<file path="src/rtl/ad9837_pkg.sv">
// ----------------------------------------------------------------------------
// ad9837_pkg
// Constants shared by the AD9837 serial register decoder: register address
// codes carried in word[15:14], control-register bit positions, field widths
// and the receive FSM state type.
// Optional build feature: AD9837_DEC_ERR_CNT_EN (see ad9837_reg_decoder).
// ----------------------------------------------------------------------------
package ad9837_pkg;

    // Field widths
    localparam int WORD_W   = 16;
    localparam int FREQ_W   = 28;
    localparam int PHASE_W  = 12;
    localparam int CTRL_W   = 14;
    // Each frequency write carries one 14-bit half of the 28-bit register
    localparam int FREQ_HALF_W = 14;

    // Register address codes in word[15:14]
    localparam logic [1:0] ADDR_CTRL  = 2'b00;
    localparam logic [1:0] ADDR_FREQ0 = 2'b01;
    localparam logic [1:0] ADDR_FREQ1 = 2'b10;
    localparam logic [1:0] ADDR_PHASE = 2'b11;

    // Control register bit positions
    localparam int B28_BIT = 13;   // 1: two consecutive writes form a 28-bit load
    localparam int HLB_BIT = 12;   // 1: single write targets the MSB half

    // Phase-register select bit inside a phase word
    localparam int PHASE_SEL_BIT = 13;

    // Serial receive FSM
    typedef enum logic {
        ST_IDLE  = 1'b0,
        ST_SHIFT = 1'b1
    } rx_state_t;

endpackage

</file>
<file path="src/rtl/ad9837_spi_rx_shift.sv">
// ----------------------------------------------------------------------------
// ad9837_spi_rx_shift
// Serial front end: synchronizes FSYNC/SCLK/SDATA into clk, detects SCLK
// falling edges and assembles 16-bit MSB-first words while FSYNC is low.
//
// Ports
//   clk        system clock (at least 4x SCLK)
//   rst        synchronous active-high reset
//   fsync      frame sync, active low (asynchronous)
//   sclk       serial clock, data sampled on its falling edge (asynchronous)
//   sdata      serial data, MSB first (asynchronous)
//   word_done  combinational: the current cycle completes a 16-bit word
//   word_data  combinational: the completed word (valid with word_done)
//   frame_err  combinational: FSYNC rose with a partial word (1..15 bits)
// ----------------------------------------------------------------------------
module ad9837_spi_rx_shift
    import ad9837_pkg::*;
#(
    parameter int SYNC_STAGES = 2
) (
    input  logic              clk,
    input  logic              rst,
    input  logic              fsync,
    input  logic              sclk,
    input  logic              sdata,
    output logic              word_done,
    output logic [WORD_W-1:0] word_data,
    output logic              frame_err
);

    // Bit order of the synchronizer bundle: [2]=fsync, [1]=sclk, [0]=sdata.
    // All three share the same depth so sdata stays aligned to its sclk edge.
    logic [2:0] raw;
    logic [2:0] synced;

    assign raw = {fsync, sclk, sdata};

    genvar gi;
    generate
        for (gi = 0; gi < 3; gi++) begin : g_sync
            logic [SYNC_STAGES-1:0] chain_reg;

            always_ff @(posedge clk) begin
                if (rst) begin
                    chain_reg <= '0;
                end else begin
                    chain_reg <= {chain_reg[SYNC_STAGES-2:0], raw[gi]};
                end
            end

            assign synced[gi] = chain_reg[SYNC_STAGES-1];
        end
    endgenerate

    logic fsync_s;
    logic sclk_s;
    logic sdata_s;
    logic sclk_fall;

    assign fsync_s = synced[2];
    assign sclk_s  = synced[1];
    assign sdata_s = synced[0];

    rx_state_t         state_reg, state_next;
    logic [3:0]        count_reg, count_next;
    logic [WORD_W-1:0] shift_reg, shift_next;
    logic              sclk_prev_reg;
    // The synchronizers reset to 0, which looks like FSYNC asserted. A frame
    // may only start once FSYNC has been seen high after reset, so a frame
    // already running when reset drops is ignored until FSYNC cycles.
    logic              armed_reg;

    assign sclk_fall = sclk_prev_reg & ~sclk_s;

    always_ff @(posedge clk) begin
        if (rst) begin
            state_reg     <= ST_IDLE;
            count_reg     <= '0;
            shift_reg     <= '0;
            sclk_prev_reg <= 1'b0;
            armed_reg     <= 1'b0;
        end else begin
            state_reg     <= state_next;
            count_reg     <= count_next;
            shift_reg     <= shift_next;
            sclk_prev_reg <= sclk_s;
            if (fsync_s) begin
                armed_reg <= 1'b1;
            end
        end
    end

    always_comb begin
        state_next = state_reg;
        count_next = count_reg;
        shift_next = shift_reg;
        word_done  = 1'b0;
        frame_err  = 1'b0;
        word_data  = {shift_reg[WORD_W-2:0], sdata_s};

        case (state_reg)
            ST_IDLE: begin
                // SCLK activity is ignored here
                if (armed_reg && !fsync_s) begin
                    state_next = ST_SHIFT;
                    count_next = '0;
                end
            end
            ST_SHIFT: begin
                if (fsync_s) begin
                    // FSYNC takes priority over a coincident SCLK edge
                    state_next = ST_IDLE;
                    count_next = '0;
                    if (count_reg != 4'd0) begin
                        frame_err = 1'b1;
                    end
                end else if (sclk_fall) begin
                    shift_next = {shift_reg[WORD_W-2:0], sdata_s};
                    // 4-bit counter wraps so back-to-back words need no FSYNC
                    count_next = count_reg + 4'd1;
                    if (count_reg == 4'd15) begin
                        word_done = 1'b1;
                    end
                end
            end
            default: begin
                state_next = ST_IDLE;
                count_next = '0;
            end
        endcase
    end

endmodule

</file>
<file path="src/rtl/ad9837_reg_decoder.sv">
// ----------------------------------------------------------------------------
// ad9837_reg_decoder
// Receives AD9837-style 16-bit serial words and decodes them into the
// control, frequency (FREQ0/FREQ1) and phase (PHASE0/PHASE1) registers,
// including the B28 two-write 28-bit frequency load and HLB half selection.
//
// Optional feature: define AD9837_DEC_ERR_CNT_EN to add err_cnt_o, an 8-bit
// saturating count of frame_err_o pulses.
//
// Ports
//   clk_i         system clock (>= 4x SCLK)
//   rst_i         synchronous active-high reset
//   fsync_i       frame sync, active low
//   sclk_i        serial clock, falling-edge sampling
//   sdata_i       serial data, MSB first
//   word_o        last complete received word
//   word_valid_o  one-cycle pulse per complete word
//   frame_err_o   one-cycle pulse when FSYNC rises mid-word
//   ctrl_o        control register D13..D0
//   freq0_o/1_o   28-bit frequency registers
//   phase0_o/1_o  12-bit phase registers
//   err_cnt_o     (AD9837_DEC_ERR_CNT_EN only) saturating error count
// ----------------------------------------------------------------------------
module ad9837_reg_decoder
    import ad9837_pkg::*;
#(
    parameter int SYNC_STAGES = 2
) (
    input  logic               clk_i,
    input  logic               rst_i,
    input  logic               fsync_i,
    input  logic               sclk_i,
    input  logic               sdata_i,
    output logic [WORD_W-1:0]  word_o,
    output logic               word_valid_o,
    output logic               frame_err_o,
    output logic [CTRL_W-1:0]  ctrl_o,
    output logic [FREQ_W-1:0]  freq0_o,
    output logic [FREQ_W-1:0]  freq1_o,
    output logic [PHASE_W-1:0] phase0_o,
    output logic [PHASE_W-1:0] phase1_o
`ifdef AD9837_DEC_ERR_CNT_EN
    ,
    output logic [7:0]         err_cnt_o
`endif
);

    logic              word_done;
    logic [WORD_W-1:0] word_data;
    logic              frame_err;

    ad9837_spi_rx_shift #(
        .SYNC_STAGES (SYNC_STAGES)
    ) u_rx (
        .clk       (clk_i),
        .rst       (rst_i),
        .fsync     (fsync_i),
        .sclk      (sclk_i),
        .sdata     (sdata_i),
        .word_done (word_done),
        .word_data (word_data),
        .frame_err (frame_err)
    );

    logic [1:0]             addr;
    logic [CTRL_W-1:0]      payload;
    logic                   freq_sel;   // 0: FREQ0, 1: FREQ1

    assign addr     = word_data[WORD_W-1 -: 2];
    assign payload  = word_data[CTRL_W-1:0];
    assign freq_sel = (addr == ADDR_FREQ1);

    logic [FREQ_W-1:0]      freq_reg [2];
    // B28 staging: first half-word of a 28-bit load and which register it targets
    logic                   pending_reg;
    logic                   pending_sel_reg;
    logic [FREQ_HALF_W-1:0] staged_reg;

    assign freq0_o = freq_reg[0];
    assign freq1_o = freq_reg[1];

    always_ff @(posedge clk_i) begin
        if (rst_i) begin
            word_o          <= '0;
            word_valid_o    <= 1'b0;
            frame_err_o     <= 1'b0;
            ctrl_o          <= '0;
            freq_reg[0]     <= '0;
            freq_reg[1]     <= '0;
            phase0_o        <= '0;
            phase1_o        <= '0;
            pending_reg     <= 1'b0;
            pending_sel_reg <= 1'b0;
            staged_reg      <= '0;
        end else begin
            word_valid_o <= word_done;
            frame_err_o  <= frame_err;

            if (word_done) begin
                word_o <= word_data;
                case (addr)
                    ADDR_CTRL: begin
                        ctrl_o      <= payload;
                        pending_reg <= 1'b0;
                    end
                    ADDR_FREQ0, ADDR_FREQ1: begin
                        if (!ctrl_o[B28_BIT]) begin
                            if (ctrl_o[HLB_BIT]) begin
                                freq_reg[freq_sel][FREQ_W-1:FREQ_HALF_W] <= payload;
                            end else begin
                                freq_reg[freq_sel][FREQ_HALF_W-1:0] <= payload;
                            end
                        end else if (pending_reg && (pending_sel_reg == freq_sel)) begin
                            // Second write: whole register updates at once
                            freq_reg[freq_sel] <= {payload, staged_reg};
                            pending_reg        <= 1'b0;
                        end else begin
                            // First write, or a write to the other register
                            // which restarts the pair
                            pending_reg     <= 1'b1;
                            pending_sel_reg <= freq_sel;
                            staged_reg      <= payload;
                        end
                    end
                    ADDR_PHASE: begin
                        if (payload[PHASE_SEL_BIT]) begin
                            phase1_o <= payload[PHASE_W-1:0];
                        end else begin
                            phase0_o <= payload[PHASE_W-1:0];
                        end
                    end
                    default: begin
                    end
                endcase
            end
        end
    end

`ifdef AD9837_DEC_ERR_CNT_EN
    always_ff @(posedge clk_i) begin
        if (rst_i) begin
            err_cnt_o <= '0;
        end else if (frame_err && (err_cnt_o != 8'hFF)) begin
            // Counts in step with the frame_err_o pulse
            err_cnt_o <= err_cnt_o + 8'd1;
        end
    end
`endif

endmodule

</file>
<file path="config.mk">
export PLATFORM = ihp-sg13g2
export DESIGN_NAME = ad9837_reg_decoder
export DESIGN_NICKNAME = d
export VERILOG_FILES = /design/src/rtl/ad9837_pkg.sv /design/src/rtl/ad9837_spi_rx_shift.sv /design/src/rtl/ad9837_reg_decoder.sv
export SDC_FILE = /design/constraint.sdc
export NUM_CORES = 1
export LEC_CHECK = 0
export BUFFER_PORTS_ARGS = -buffer_cell sg13g2_buf_2
export CORE_AREA = 20 20 174 177
export CTS_CLUSTER_SIZE = 4
export DETAILED_ROUTE_END_ITERATION = 10
export DIE_AREA = 0 0 194 197
export GPL_TIMING_DRIVEN = 1
export PLACE_DENSITY = 0.79
export SLEW_MARGIN = 20
export SYNTH_ARGS = -nofsm -noshare
export SYNTH_HDL_FRONTEND = slang
export SYNTH_SLANG_ARGS = --single-unit
</file>
<file path="constraint.sdc">
create_clock -name clk_i -period 2.9 [get_ports clk_i]
set_clock_uncertainty 0.05 [all_clocks]
set_input_delay 0.145 -clock clk_i [delete_from_list [all_inputs] [get_ports clk_i]]
set_output_delay 0.145 -clock clk_i [all_outputs]
set_load 0.01 [all_outputs]
</file>
=== Yosys cells after proc, flatten, opt, wreduce, memory -nomap -nowiden ===
Memory sizes are Yosys's and may differ from the RTL's.
Cells that the tools add are included.

* Output and inout bits: 112
* RAM bits: 56
* Memories: 1
* Bits of input ports: 5
* Word-level logic and storage cells: 91
* Register bits after elaboration: 100

* Bitwise operators: 8
* Add/subtract/negate cells: 1
* Reductions and logical operators: 16
* Mux-type cells: 40
* Equal/unequal tests: 8

{| class="wikitable"
|+ Memory list
! memory !! words !! bits a word !! read ports !! clocked after memory_dff !! write ports !! line !! RTL
|-
| freq_reg || 2 || 28 || 2 || 0 || 2 || ad9837_reg_decoder.sv:73 || <nowiki>logic [FREQ_W-1:0] freq_reg [2];</nowiki>
|}

{| class="wikitable"
|+ Operators by type and width
! cell !! number
|-
| two-way mux 1 bit || 30
|-
| two-way mux 14 bit || 2
|-
| two-way mux 28 bit || 1
|-
| OR reduction 28 bit || 1
|-
| two-way mux 4 bit || 3
|-
| AND reduction 3 bit || 4
|-
| case mux 4 bit (2 select lines) || 1
|-
| inverter 1 bit || 5
|-
| adder 4 x 1 -> 4 bit (second input constant) || 1
|-
| == test 2 bit (second input constant) || 2
|-
| == test 4 bit (second input constant) || 1
|-
| case mux 1 bit (2 select lines) || 2
|-
| AND reduction 2 bit || 2
|-
| AND reduction 4 bit || 1
|-
| nonzero test 4 bit || 1
|-
| != test 3 x 1 -> 1 bit (second input constant) || 1
|-
| OR reduction 3 bit || 1
|-
| == test 2 x 1 -> 1 bit (second input constant) || 1
|-
| logical AND 1 bit || 2
|-
| zero test 2 bit || 1
|-
| two-way mux 2 bit || 1
|-
| != test 2 x 1 -> 1 bit (second input constant) || 1
|-
| != test 2 bit (second input constant) || 1
|-
| OR 1 bit || 2
|-
| other kinds (5) || 5
|}

=== Longest topological paths before layout ===
Gate-level depths: netlist (run 1).

* Word-level depth: 12
* Gate-level depth with buffers: 9
* Gate-level depth less buffers: 5

=== Hierarchy ===
A second synthesis (run 1) with hierarchy kept.

* Cells, all modules: 765
* Area, all modules: 13663.7 sq um

{| class="wikitable"
|+ By module, submodules not included
! module !! instances !! seq. area each (sq um) !! cells an instance !! area an instance (sq um)
|-
| ad9837_reg_decoder || 1 || 6270.6 || 640 || 11272.3
|-
| ad9837_spi_rx_shift || 1 || 1371.7 || 125 || 2391.3
|}

=== Worst setup path before layout (run 1) ===
Ideal clock, no wire load.

* Path type: reg-to-reg
* From: register u_rx.g_sync[2].chain_reg[1]
* To: register staged_reg[10]
* Clock period less this slack: 1.319 ns
* Arrival time: 1.152 ns
* Cell stages (with the launch flop): 9
* Slack: 1.581 ns
* Path buffers: 3
* Required time: 2.733 ns
* Library setup time: 0.117 ns
* Path through: dfrbpq_1 nand2b_1 buf_4 nor4_2 nand3b_1 buf_4 buf_16 mux2_1 and2_1

* Word-level cells in the longest chain between the ends: 3

{| class="wikitable"
|+ RTL lines
! what !! line !! RTL
|-
| from (decl) || ad9837_spi_rx_shift.sv:41 || <nowiki>logic [SYNC_STAGES-1:0] chain_reg;</nowiki>
|-
| from (signal assigned) || ad9837_spi_rx_shift.sv:47 || <nowiki>chain_reg <= {chain_reg[SYNC_STAGES-2:0], raw[gi]};</nowiki>
|-
| two-way mux 1 bit || ad9837_spi_rx_shift.sv:110 || <nowiki>if (fsync_s) begin</nowiki>
|-
| two-way mux 1 bit || ad9837_spi_rx_shift.sv:101 || <nowiki>case (state_reg)</nowiki>
|-
| AND reduction 4 bit (no source line) || - ||
|-
| to (signal assigned) || ad9837_reg_decoder.sv:122 || <nowiki>staged_reg <= payload;</nowiki>
|-
| to (decl) || ad9837_reg_decoder.sv:77 || <nowiki>logic [FREQ_HALF_W-1:0] staged_reg;</nowiki>
|}

No other way between the ends.
A chain may end at the register's enable or synchronous reset.

=== Final worst setup path (run 1) ===
* From: register u_rx.g_sync[2].chain_reg[1]
* To: register staged_reg[6]

Same word-level chain as after synthesis.

==> results.toml, run 1 <==
[outcome]
status = "finished with violations"
violations = "fanout limit"

[worst_setup_path]
path_cells = "nand2b_1 -> nor4_2 -> buf_1 -> nand3b_1 -> buf_1 -> mux2_1 -> and2_1"
cp_data_arrival_time_ns = 2.03
r2r_cells = 7
path_max_fanout = 8
end_kind = "register"
path_class = "reg2reg"
startpoint_type = "register"
timing.rr.start = "u_rx.g_sync[2].chain_reg[1]"
cp_common_cell = "buf_1"
r2r_end = "staged_reg[6]"
r2r_setup_slack_ns = 1.07
critical-path-max-stage-delay_ns = 0.34
required_ns = 3.10
slowest_stage = "nand3b_1"

[clock_network]
clock_latency_ns = 0.37
cts_buffer_depth = 3
cts_root_buffer = "buf_8"
cts_setup_buffers = 0
cts_tree = "built"
ctsHtreeMaxLevel = 5
cts_buffers = 49
postCtsHoldBufs = 3
cts_resized = 0
cts.sinks = 156
clkSlewWorstSetupHoldPaths_ns = 0.03

[logic_synthesis]
yosys.cell_types.count = 29
ys.flop_type = "dfrbpq_1"
syn_area_um2 = 12870
synth-seq-cells = 156
synth.avg_cell_area_um2 = 18.31
syn-instance-count = 703
yosys_warnings = 1
synth_seq_area_share_pct = 59.37

[die]
fp.dieW_um = 194
die_area_um2 = 38220
start_util_pct = 55.43
row_count = 40
tap_cells = 0
coreArea_um2 = 23220
die_height_um = 197
ios = 117

[final_layout]
drive_gt1_share_pct = 16.49
fin_nets = 1034
fill_cells = 1040
num_antenna_cells = 0
layout-area-overhead-vs-synth_pct = 27.88
seq_area_um2 = 7642
largest_reg_flops = 56
multiInputGateArea_um2 = 4532

[sta]
maxSlewViolCount = 0
tns_ns = 0
rsz0062_at_grt = "no"
final-hold-violation-count = 0
tightest_slew_ns = 0.3630
post-route-period-util_pct = 63.02
fmax_mhz = 547.1
slew-limit-headroom_pct = 85.52
drv_fanout = 1
final-setup-viol-count = 0
fin_crit_ns = 1.828

[pwr]
power_frac_clock_pct = 44.1
p_leak_nw = 532.4
power_switching_mw = 0.7736
intPower_mw = 4.572
total_power_mw = 5.347
combPwrFrac_pct = 1.2
worst_ir_drop_vdd_mv = 3.495
power.share.switching_pct = 14.47
seqPwrFrac_pct = 54.7
power.density_nw_per_um2 = 324.8

[worst_hold_path]
hold_path.class = "in2reg"
hold_path_depth = 4
hp-start = "rst_i"
worstHoldEndpoint = "freq_reg[0][25]"

[place]
hpwl_um = 19060
port-buffer-count = 116
place_congestion = 0.5201

[route]
routed_wirelength_um = 25500
final_antenna_net_count = 0
wl_per_cell_um = 24.74
wl_metal3_um = 11560
dr.first_iter.drc_count = 271
wirelength_metal2_um = 13300
vias = 5512
dr_wl_metal4_um = 587
via_per_inst = 5.346
drcViolationCount = 0
first_pass_iters = 4

[global_route]
grt_util_all_layers_pct = 8.994
antenna_found_initial = 0
grt_max_degree = 17
grt_pass1_wl_um = 38720
grt_overflow_total = 0
first_global_vias = 5664

[run]
drv_cap = 0
==> power by group through the flow <==
stage	logic [mW]	clock network, mW	registers (mW)
2_1_floorplan	0.0456	0	2.95
3_3_place_gp	0.0573	0	2.95
3_5_place_dp	0.0574	0	2.95
4_1_cts	0.0600	2.38	2.92
5_1_grt	0.0743	2.48	2.92
6_report	0.0650	2.36	2.92
==> per-stage QoR <==
step	cell area, µm²	setup slack [ns]	utilization [%]	cells	hold WS (ns)
6_report	16460	1.072	70.88	1031	0.04993
2_1_floorplan	14000	1.581	-	858	0.1851
4_1_cts	16460	1.091	70.88	1031	0.02953
3_3_place_gp	14890	1.154	64.10	975	0.1983
5_1_grt	16460	0.9357	70.88	1031	0.04143
3_5_place_dp	14890	1.086	64.10	975	0.2014
==> worst max-delay path by stage <==
stage	start	end	slack (ns)	cells after the start
floorplan	u_rx.g_sync[2].chain_reg[1]	staged_reg[10]	1.58	8
global placement	u_rx.g_sync[2].chain_reg[1]	staged_reg[4]	1.15	7
detailed placement	u_rx.g_sync[2].chain_reg[1]	staged_reg[6]	1.09	7
CTS	u_rx.g_sync[2].chain_reg[1]	staged_reg[6]	1.09	7
global route	u_rx.count_reg[0]	freq_reg[1][6]	0.94	6
finish	u_rx.g_sync[2].chain_reg[1]	staged_reg[6]	1.07	7
==> critical path, delay by kind of cell, from the launching register on <==
kind | cells | cell delay, ns
multiplexers | 1 | 0.18
buffers and inverters | 2 | 0.44
AND/OR/NAND/NOR | 4 | 0.84
flip-flops | 1 | 0.21
==> logic make-up (layout without fill, tap and decap cells) <==
kind of cell           count (synthesis)  after routing  synth area share, %
other                                  1            156              0.05638
muxes                                 57             57                8.034
buffers and inverters                 73            246                5.370
DFF                                  156            156                59.37
AOI/OAI and AO/OA                    115            115                8.202
and+or+nand+nor                      301            301                18.97
==> cell usage in the layout, fill, tap and decap left out, types with 4 or more instances in the layout <==
master	n
nand2_1	201
dfrbpq_1	156
tiehi	156
buf_2	116
a21oi_1	73
buf_1	69
mux2_1	57
nor2b_1	40
o21ai_1	36
buf_8	33
and2_1	17
buf_16	16
nor2_1	12
inv_1	9
nand2b_1	6
and4_1	6
a22oi_1	5
nand3_1	4
==> cell usage after synthesis (3+ instances only) <==
cell        n  area (µm²)
nand3_1     4       36.29
nand4_1     3       32.66
mux2_1     57        1034
buf_2      11       99.79
buf_4      11       159.7
inv_1       5       27.22
buf_1      43       312.1
a21oi_1    73       662.3
nor2_1     12       87.09
a22oi_1     5       54.24
dfrbpq_1  156        7642
nor2b_1    40       362.9
o21ai_1    36       326.6
and4_1      6       87.09
and2_1     17       154.2
nand2b_1    6       54.43
nand2_1   201        1459
==> layout make-up <==
| type | count | share of cell area, % |
|---|---|---|
| clock buffers | 49 | 9.137 |
| clock inverters | 4 | 0.1323 |
| inverters | 5 | 0.1653 |
| tie cells | 156 | 6.878 |
| multi-input cells | 473 | 27.53 |
| flip-flops and latches | 156 | 46.42 |
| repair buffers | 188 | 9.732 |
==> routing by layer <==
| metal | share of wire [%] | GRT usage, % | vias to the layer above |
|---|---|---|---|
| Metal3 | 45 | 14.79 | 94 |
| Metal4 | 2.3 | 0 | 9 |
| Metal2 | 52 | 21.83 | 2485 |
| Metal5 | 0.22 | 0 | - |
| Metal1 | - | - | 2924 |
Power figures use the tool's default switching activity.
==> inputs of run 2 (changes only) <==
--- a/config.mk
+++ b/config.mk
@@ -5,13 +5,14 @@
 export SDC_FILE = /design/constraint.sdc
 export NUM_CORES = 1
 export LEC_CHECK = 0
+export ABC_AREA = 1
 export BUFFER_PORTS_ARGS = -buffer_cell sg13g2_buf_2
-export CORE_AREA = 20 20 174 177
+export CORE_AREA = 20 20 172 175
 export CTS_CLUSTER_SIZE = 4
 export DETAILED_ROUTE_END_ITERATION = 10
-export DIE_AREA = 0 0 194 197
+export DIE_AREA = 0 0 192 195
 export GPL_TIMING_DRIVEN = 1
-export PLACE_DENSITY = 0.79
+export PLACE_DENSITY = 0.8
 export SLEW_MARGIN = 20
 export SYNTH_ARGS = -nofsm -noshare
 export SYNTH_HDL_FRONTEND = slang
==> constraint.sdc (replaced) <==
create_clock -name clk_i -period 1.88 [get_ports clk_i]
set_clock_uncertainty 0.05 [all_clocks]
set_input_delay 0.094 -clock clk_i [delete_from_list [all_inputs] [get_ports clk_i]]
set_output_delay 0.094 -clock clk_i [all_outputs]
set_load 0.01 [all_outputs]
==> results.toml, run 2 <==
[outcome]
status = "finished with violations"
violations = "fanout limit"

[sta]
final-setup-viol-count = 0
tightest_slew_ns = 0.4311
fin_crit_ns = 1.659
maxSlewViolCount = 0
drv_fanout = 1
fmax_mhz = 602.8
post-route-period-util_pct = 88.24
rsz0062_at_grt = "no"
slew-limit-headroom_pct = 82.81
tns_ns = 0
final-hold-violation-count = 0

[die]
tap_cells = 0
start_util_pct = 54.47
ios = 117
die_height_um = 195
row_count = 40
fp.dieW_um = 192
coreArea_um2 = 22930
die_area_um2 = 37440

[route]
dr.first_iter.drc_count = 311
vias = 5819
final_antenna_net_count = 0
routed_wirelength_um = 26360
wl_per_cell_um = 24.45
first_pass_iters = 4
drcViolationCount = 0
via_per_inst = 5.398

[pwr]
p_leak_nw = 532.9
intPower_mw = 7.067
power_frac_clock_pct = 44.1
worst_ir_drop_vdd_mv = 9.442
total_power_mw = 8.298
combPwrFrac_pct = 1.5
power_switching_mw = 1.231
power.share.switching_pct = 14.84
seqPwrFrac_pct = 54.5
power.density_nw_per_um2 = 512.0

[clock_network]
clkSlewWorstSetupHoldPaths_ns = 0.03
cts_buffer_depth = 3
cts_buffers = 49
clock_latency_ns = 0.37
cts.sinks = 156
ctsHtreeMaxLevel = 5
cts_resized = 0
cts_setup_buffers = 0
postCtsHoldBufs = 4
cts_tree = "built"
cts_root_buffer = "buf_8"

[worst_setup_path]
required_ns = 2.06
path_buf_inv = 4
path_cells = "inv_4 -> nand2_2 -> nor2_2 -> nand2_1 -> buf_1 -> nor2_1 -> inv_1 -> buf_2 -> o21ai_1"
path_class = "reg2reg"
end_kind = "register"
cp_top_family = "buffers and inverters"
slowest_stage = "buf_1"
startpoint_type = "register"
critical-path-max-stage-delay_ns = 0.21
cp_data_arrival_time_ns = 1.84
path_max_fanout = 8

[logic_synthesis]
yosys.area.top_type = "dfrbpq_1"
yosys.cell_types.count = 22
ys.flop_type = "dfrbpq_1"
syn-instance-count = 740
synth_top_area_share_pct = 61.18
yosys-top-cells-count = "156 x dfrbpq_1, 127 x nand2_1, 120 x nand3_1"
yosys_warnings = 1
yosysMostFrequentCell = "dfrbpq_1"
syn_area_um2 = 12490
synth.avg_cell_area_um2 = 16.88
synth_seq_area_share_pct = 61.18
netlist_top_cells_area = "dfrbpq_1 61%, nand3_1 8.7%, nand2_1 7.4%"
synth-seq-cells = 156

[place]
hpwl_um = 19080
place_congestion = 0.5241
port-buffer-count = 116

[final_layout]
num_antenna_cells = 0
largest_reg_flops = 56
drive_gt1_share_pct = 16.98
fin_nets = 1081
fill_cells = 1032
layout-area-overhead-vs-synth_pct = 29.73
layout_common_cells = "156 x dfrbpq_1, 156 x tiehi, 127 x nand2_1"

[global_route]
first_global_vias = 5784
grt_pass1_wl_um = 40140
grt_util_all_layers_pct = 9.494
grt_overflow_total = 0
antenna_found_initial = 0
grt_max_degree = 17

[run]
drv_cap = 0

[worst_hold_path]
hold_path.class = "in2reg"
[run 2: cell type report]
class | count | area [µm²] | share of cell area, %
sequential | 156 | 7642 | 47.16
inverter | 75 | 424.6 | 2.620
clock inverter | 4 | 21.77 | 0.1343
timing repair buffer | 194 | 1664 | 10.27
tie | 156 | 1132 | 6.986
clock buffer | 49 | 1504 | 9.281
multi-input combinational | 444 | 3817 | 23.56
[run 2: final timing paths]
| kind | start | end | slack, ns | cells past startpoint |
|---|---|---|---|---|
| setup reg to reg | u_rx.g_sync[2].chain_reg[1] | word_o[5] | 0.22 | 9 |
| setup / recovery | u_rx.g_sync[2].chain_reg[1] | word_o[5] | 0.22 | 9 |
| hold / removal | sdata_i | u_rx.g_sync[0].chain_reg[0] | 0.20 | 3 |
| hold reg to reg | u_rx.g_sync[1].chain_reg[0] | u_rx.g_sync[1].chain_reg[1] | 0.21 | 1 |
[run 2: power by group through the flow]
| stage | logic, mW | clock network, mW | registers (mW) |
|---|---|---|---|
| floorplan | 0.0870 | 0 | 4.55 |
| global placement | 0.105 | 0 | 4.56 |
| detailed placement | 0.107 | 0 | 4.56 |
| CTS | 0.113 | 3.68 | 4.52 |
| global route | 0.139 | 3.84 | 4.52 |
| finish | 0.121 | 3.66 | 4.52 |
[run 2: stage by stage]
| stage | std cells | utilization, % | instance area (µm²) | hold slack [ns] | worst slack, ns |
|---|---|---|---|---|---|
| final | 1078 | 70.66 | 16210 | 0.2021 | 0.2211 |
| after global routing | 1078 | 70.66 | 16210 | 0.1824 | 0.03000 |
| after floorplan | 895 | - | 13620 | 0.1341 | 0.5135 |
| after global placement | 1021 | 63.73 | 14620 | 0.1981 | 0.3321 |
| after detailed placement | 1021 | 63.73 | 14620 | 0.2003 | 0.2326 |
| after CTS | 1078 | 70.66 | 16210 | 0.1810 | 0.2095 |
[run 2: routing by layer]
layer,track usage [%],share of wire (%),wire length (µm)
Metal2,24.40,53,13980
Metal3,14.30,43,11200
Metal4,0.3638,4.3,1139
Metal5,0,0.13,34
[run 2: kinds of logic after synthesis]
group	Yosys count	synth area share, %
AOI/OAI and AO/OA	162	11.82
buffers and inverters	139	8.206
other	1	0.05810
and+or+nand+nor	282	18.74
DFF	156	61.18
[run 2: tightest hold or removal path: cells and delay by family]
| kind | cells | cell delay, ns |
|---|---|---|
| AND/OR/NAND/NOR | 1 | 0.06 |
| buffers and inverters | 2 | 0.43 |
==> inputs of run 3 (changes only) <==
--- a/config.mk
+++ b/config.mk
@@ -7,12 +7,11 @@
 export LEC_CHECK = 0
 export ABC_AREA = 1
 export BUFFER_PORTS_ARGS = -buffer_cell sg13g2_buf_2
-export CORE_AREA = 20 20 172 175
+export CORE_AREA = 20 20 226 229
 export CTS_CLUSTER_SIZE = 4
 export DETAILED_ROUTE_END_ITERATION = 10
-export DIE_AREA = 0 0 192 195
+export DIE_AREA = 0 0 246 249
 export GPL_TIMING_DRIVEN = 1
-export PLACE_DENSITY = 0.8
 export SLEW_MARGIN = 20
 export SYNTH_ARGS = -nofsm -noshare
 export SYNTH_HDL_FRONTEND = slang
==> results.toml, run 3 (synthesis gave the netlist of run 2 again) <==
[final_layout]
num_antenna_cells = 0
drive_gt1_share_pct = 16.99
largest_reg_flops = 56
layout-area-overhead-vs-synth_pct = 29.83
fin_nets = 1080
layout_common_cells = "156 x dfrbpq_1, 156 x tiehi, 127 x nand2_1"
final_core_util_pct = 38.68

[route]
dr.first_iter.drc_count = 233
first_pass_iters = 4
vias = 5646
final_antenna_net_count = 0
drcViolationCount = 0
via_per_inst = 5.242
routed_wirelength_um = 27640
wl_per_cell_um = 25.66

[global_route]
antenna_found_initial = 0
grt_max_degree = 17
grt_util_all_layers_pct = 6.050
first_global_vias = 5932
grt_pass1_wl_um = 41500
grt_overflow_total = 0

[worst_setup_path]
path_cells = "nand2_1 -> nor2b_1 -> nand2_1 -> nor2_1 -> nand3_1 -> nand2_2 -> nand2_2 -> inv_4 -> buf_1 -> nand2_1 -> nand2_1"
cp_common_cell = "nand2_1"
required_ns = 2.08
critical-path-max-stage-delay_ns = 0.20
path_class = "reg2reg"
path_max_fanout = 8
slowest_stage = "dfrbpq_1"
cp_data_arrival_time_ns = 1.88
end_kind = "register"
startpoint_type = "register"

[sta]
post-route-period-util_pct = 89.04
final-hold-violation-count = 0
hold_ws_ns = 0.2016
fin_crit_ns = 1.674
final-setup-viol-count = 0
tns_ns = 0
tightest_slew_ns = 0.3291
fmax_mhz = 597.4
slew-limit-headroom_pct = 86.87
drv_fanout = 1
fin_ws_ns = 0.2061
rsz0062_at_grt = "no"
maxSlewViolCount = 0

[die]
tap_cells = 0
coreArea_um2 = 41930
row_count = 54
ios = 117
start_util_pct = 29.79
die_height_um = 249
fp.dieW_um = 246
die_area_um2 = 61250

[clock_network]
postCtsHoldBufs = 4
cts_setup_buffers = 0
clock_latency_ns = 0.37
cts_resized = 0
cts_buffer_depth = 3
ctsHtreeMaxLevel = 5
cts_tree = "built"
cts_root_buffer = "buf_8"
cts.sinks = 156
cts_buffers = 49
clkSlewWorstSetupHoldPaths_ns = 0.03

[place]
hpwl_um = 20930
place_congestion = 0.5396
place_ws_ns = 0.2469
port-buffer-count = 116

[run]
drv_cap = 0

[pwr]
worst_ir_drop_vdd_mv = 9.422
total_power_mw = 8.298
power.density_nw_per_um2 = 511.6
p_leak_nw = 1686

[worst_hold_path]
hold_path.class = "in2reg"

[outcome]
violations = "fanout limit"
status = "finished with violations"
==> run 3: cell types whose count changed in the layout (fill, tap and decap cells not counted), sizes merged <==
cell / delta
buf: -1
==> run 3: final cells by class <==
cell class / instances / area, µm²
inverter: 75 / 424.6
timing repair buffer: 193 / 1677
multi-input combinational: 444 / 3817
clock buffer: 49 / 1504
tie: 156 / 1132
sequential: 156 / 7642
clock inverter: 4 / 21.77
fill: 2682 / 25720
==> run 3: per-layer routing <==
layer	vias up	track usage [%]	share of wire (%)	wire length (µm)
Metal4	0	0.07911	1.3	348
Metal5	-	0	0	0
Metal3	64	10.50	49	13460
Metal1	3085	-	-	-
Metal2	2497	13.97	50	13830
==> run 3: worst paths after layout <==
path	endpoint	slack (ns)	startpoint	cells after the start
setup / recovery	freq_reg[0][7]	0.21	u_rx.count_reg[0]	11
hold / removal	u_rx.g_sync[0].chain_reg[0]	0.20	sdata_i	3
setup reg to reg	freq_reg[0][7]	0.21	u_rx.count_reg[0]	11
hold reg to reg	u_rx.g_sync[0].chain_reg[1]	0.21	u_rx.g_sync[0].chain_reg[0]	1
==> run 3: metrics by stage <==
stage	cells	cell area [µm²]
2_1_floorplan	895	13620
5_1_grt	1077	16220
3_3_place_gp	1020	14630
6_report	1077	16220
3_5_place_dp	1020	14630
4_1_cts	1077	16220
==> run 3: worst max-delay path: cells and delay by family (launching register included) <==
family	cells	cell delay, ns
buf+inv	2	0.24
simple gates	9	1.07
flops	1	0.20
==> run 3: report_power, final <==
| part | internal, mW | total (mW) | switching [mW] |
|---|---|---|---|
| registers | 4.51 | 4.52 | 0.00802 |
| logic | 0.0308 | 0.123 | 0.0920 |
| clock network | 2.53 | 3.66 | 1.13 |
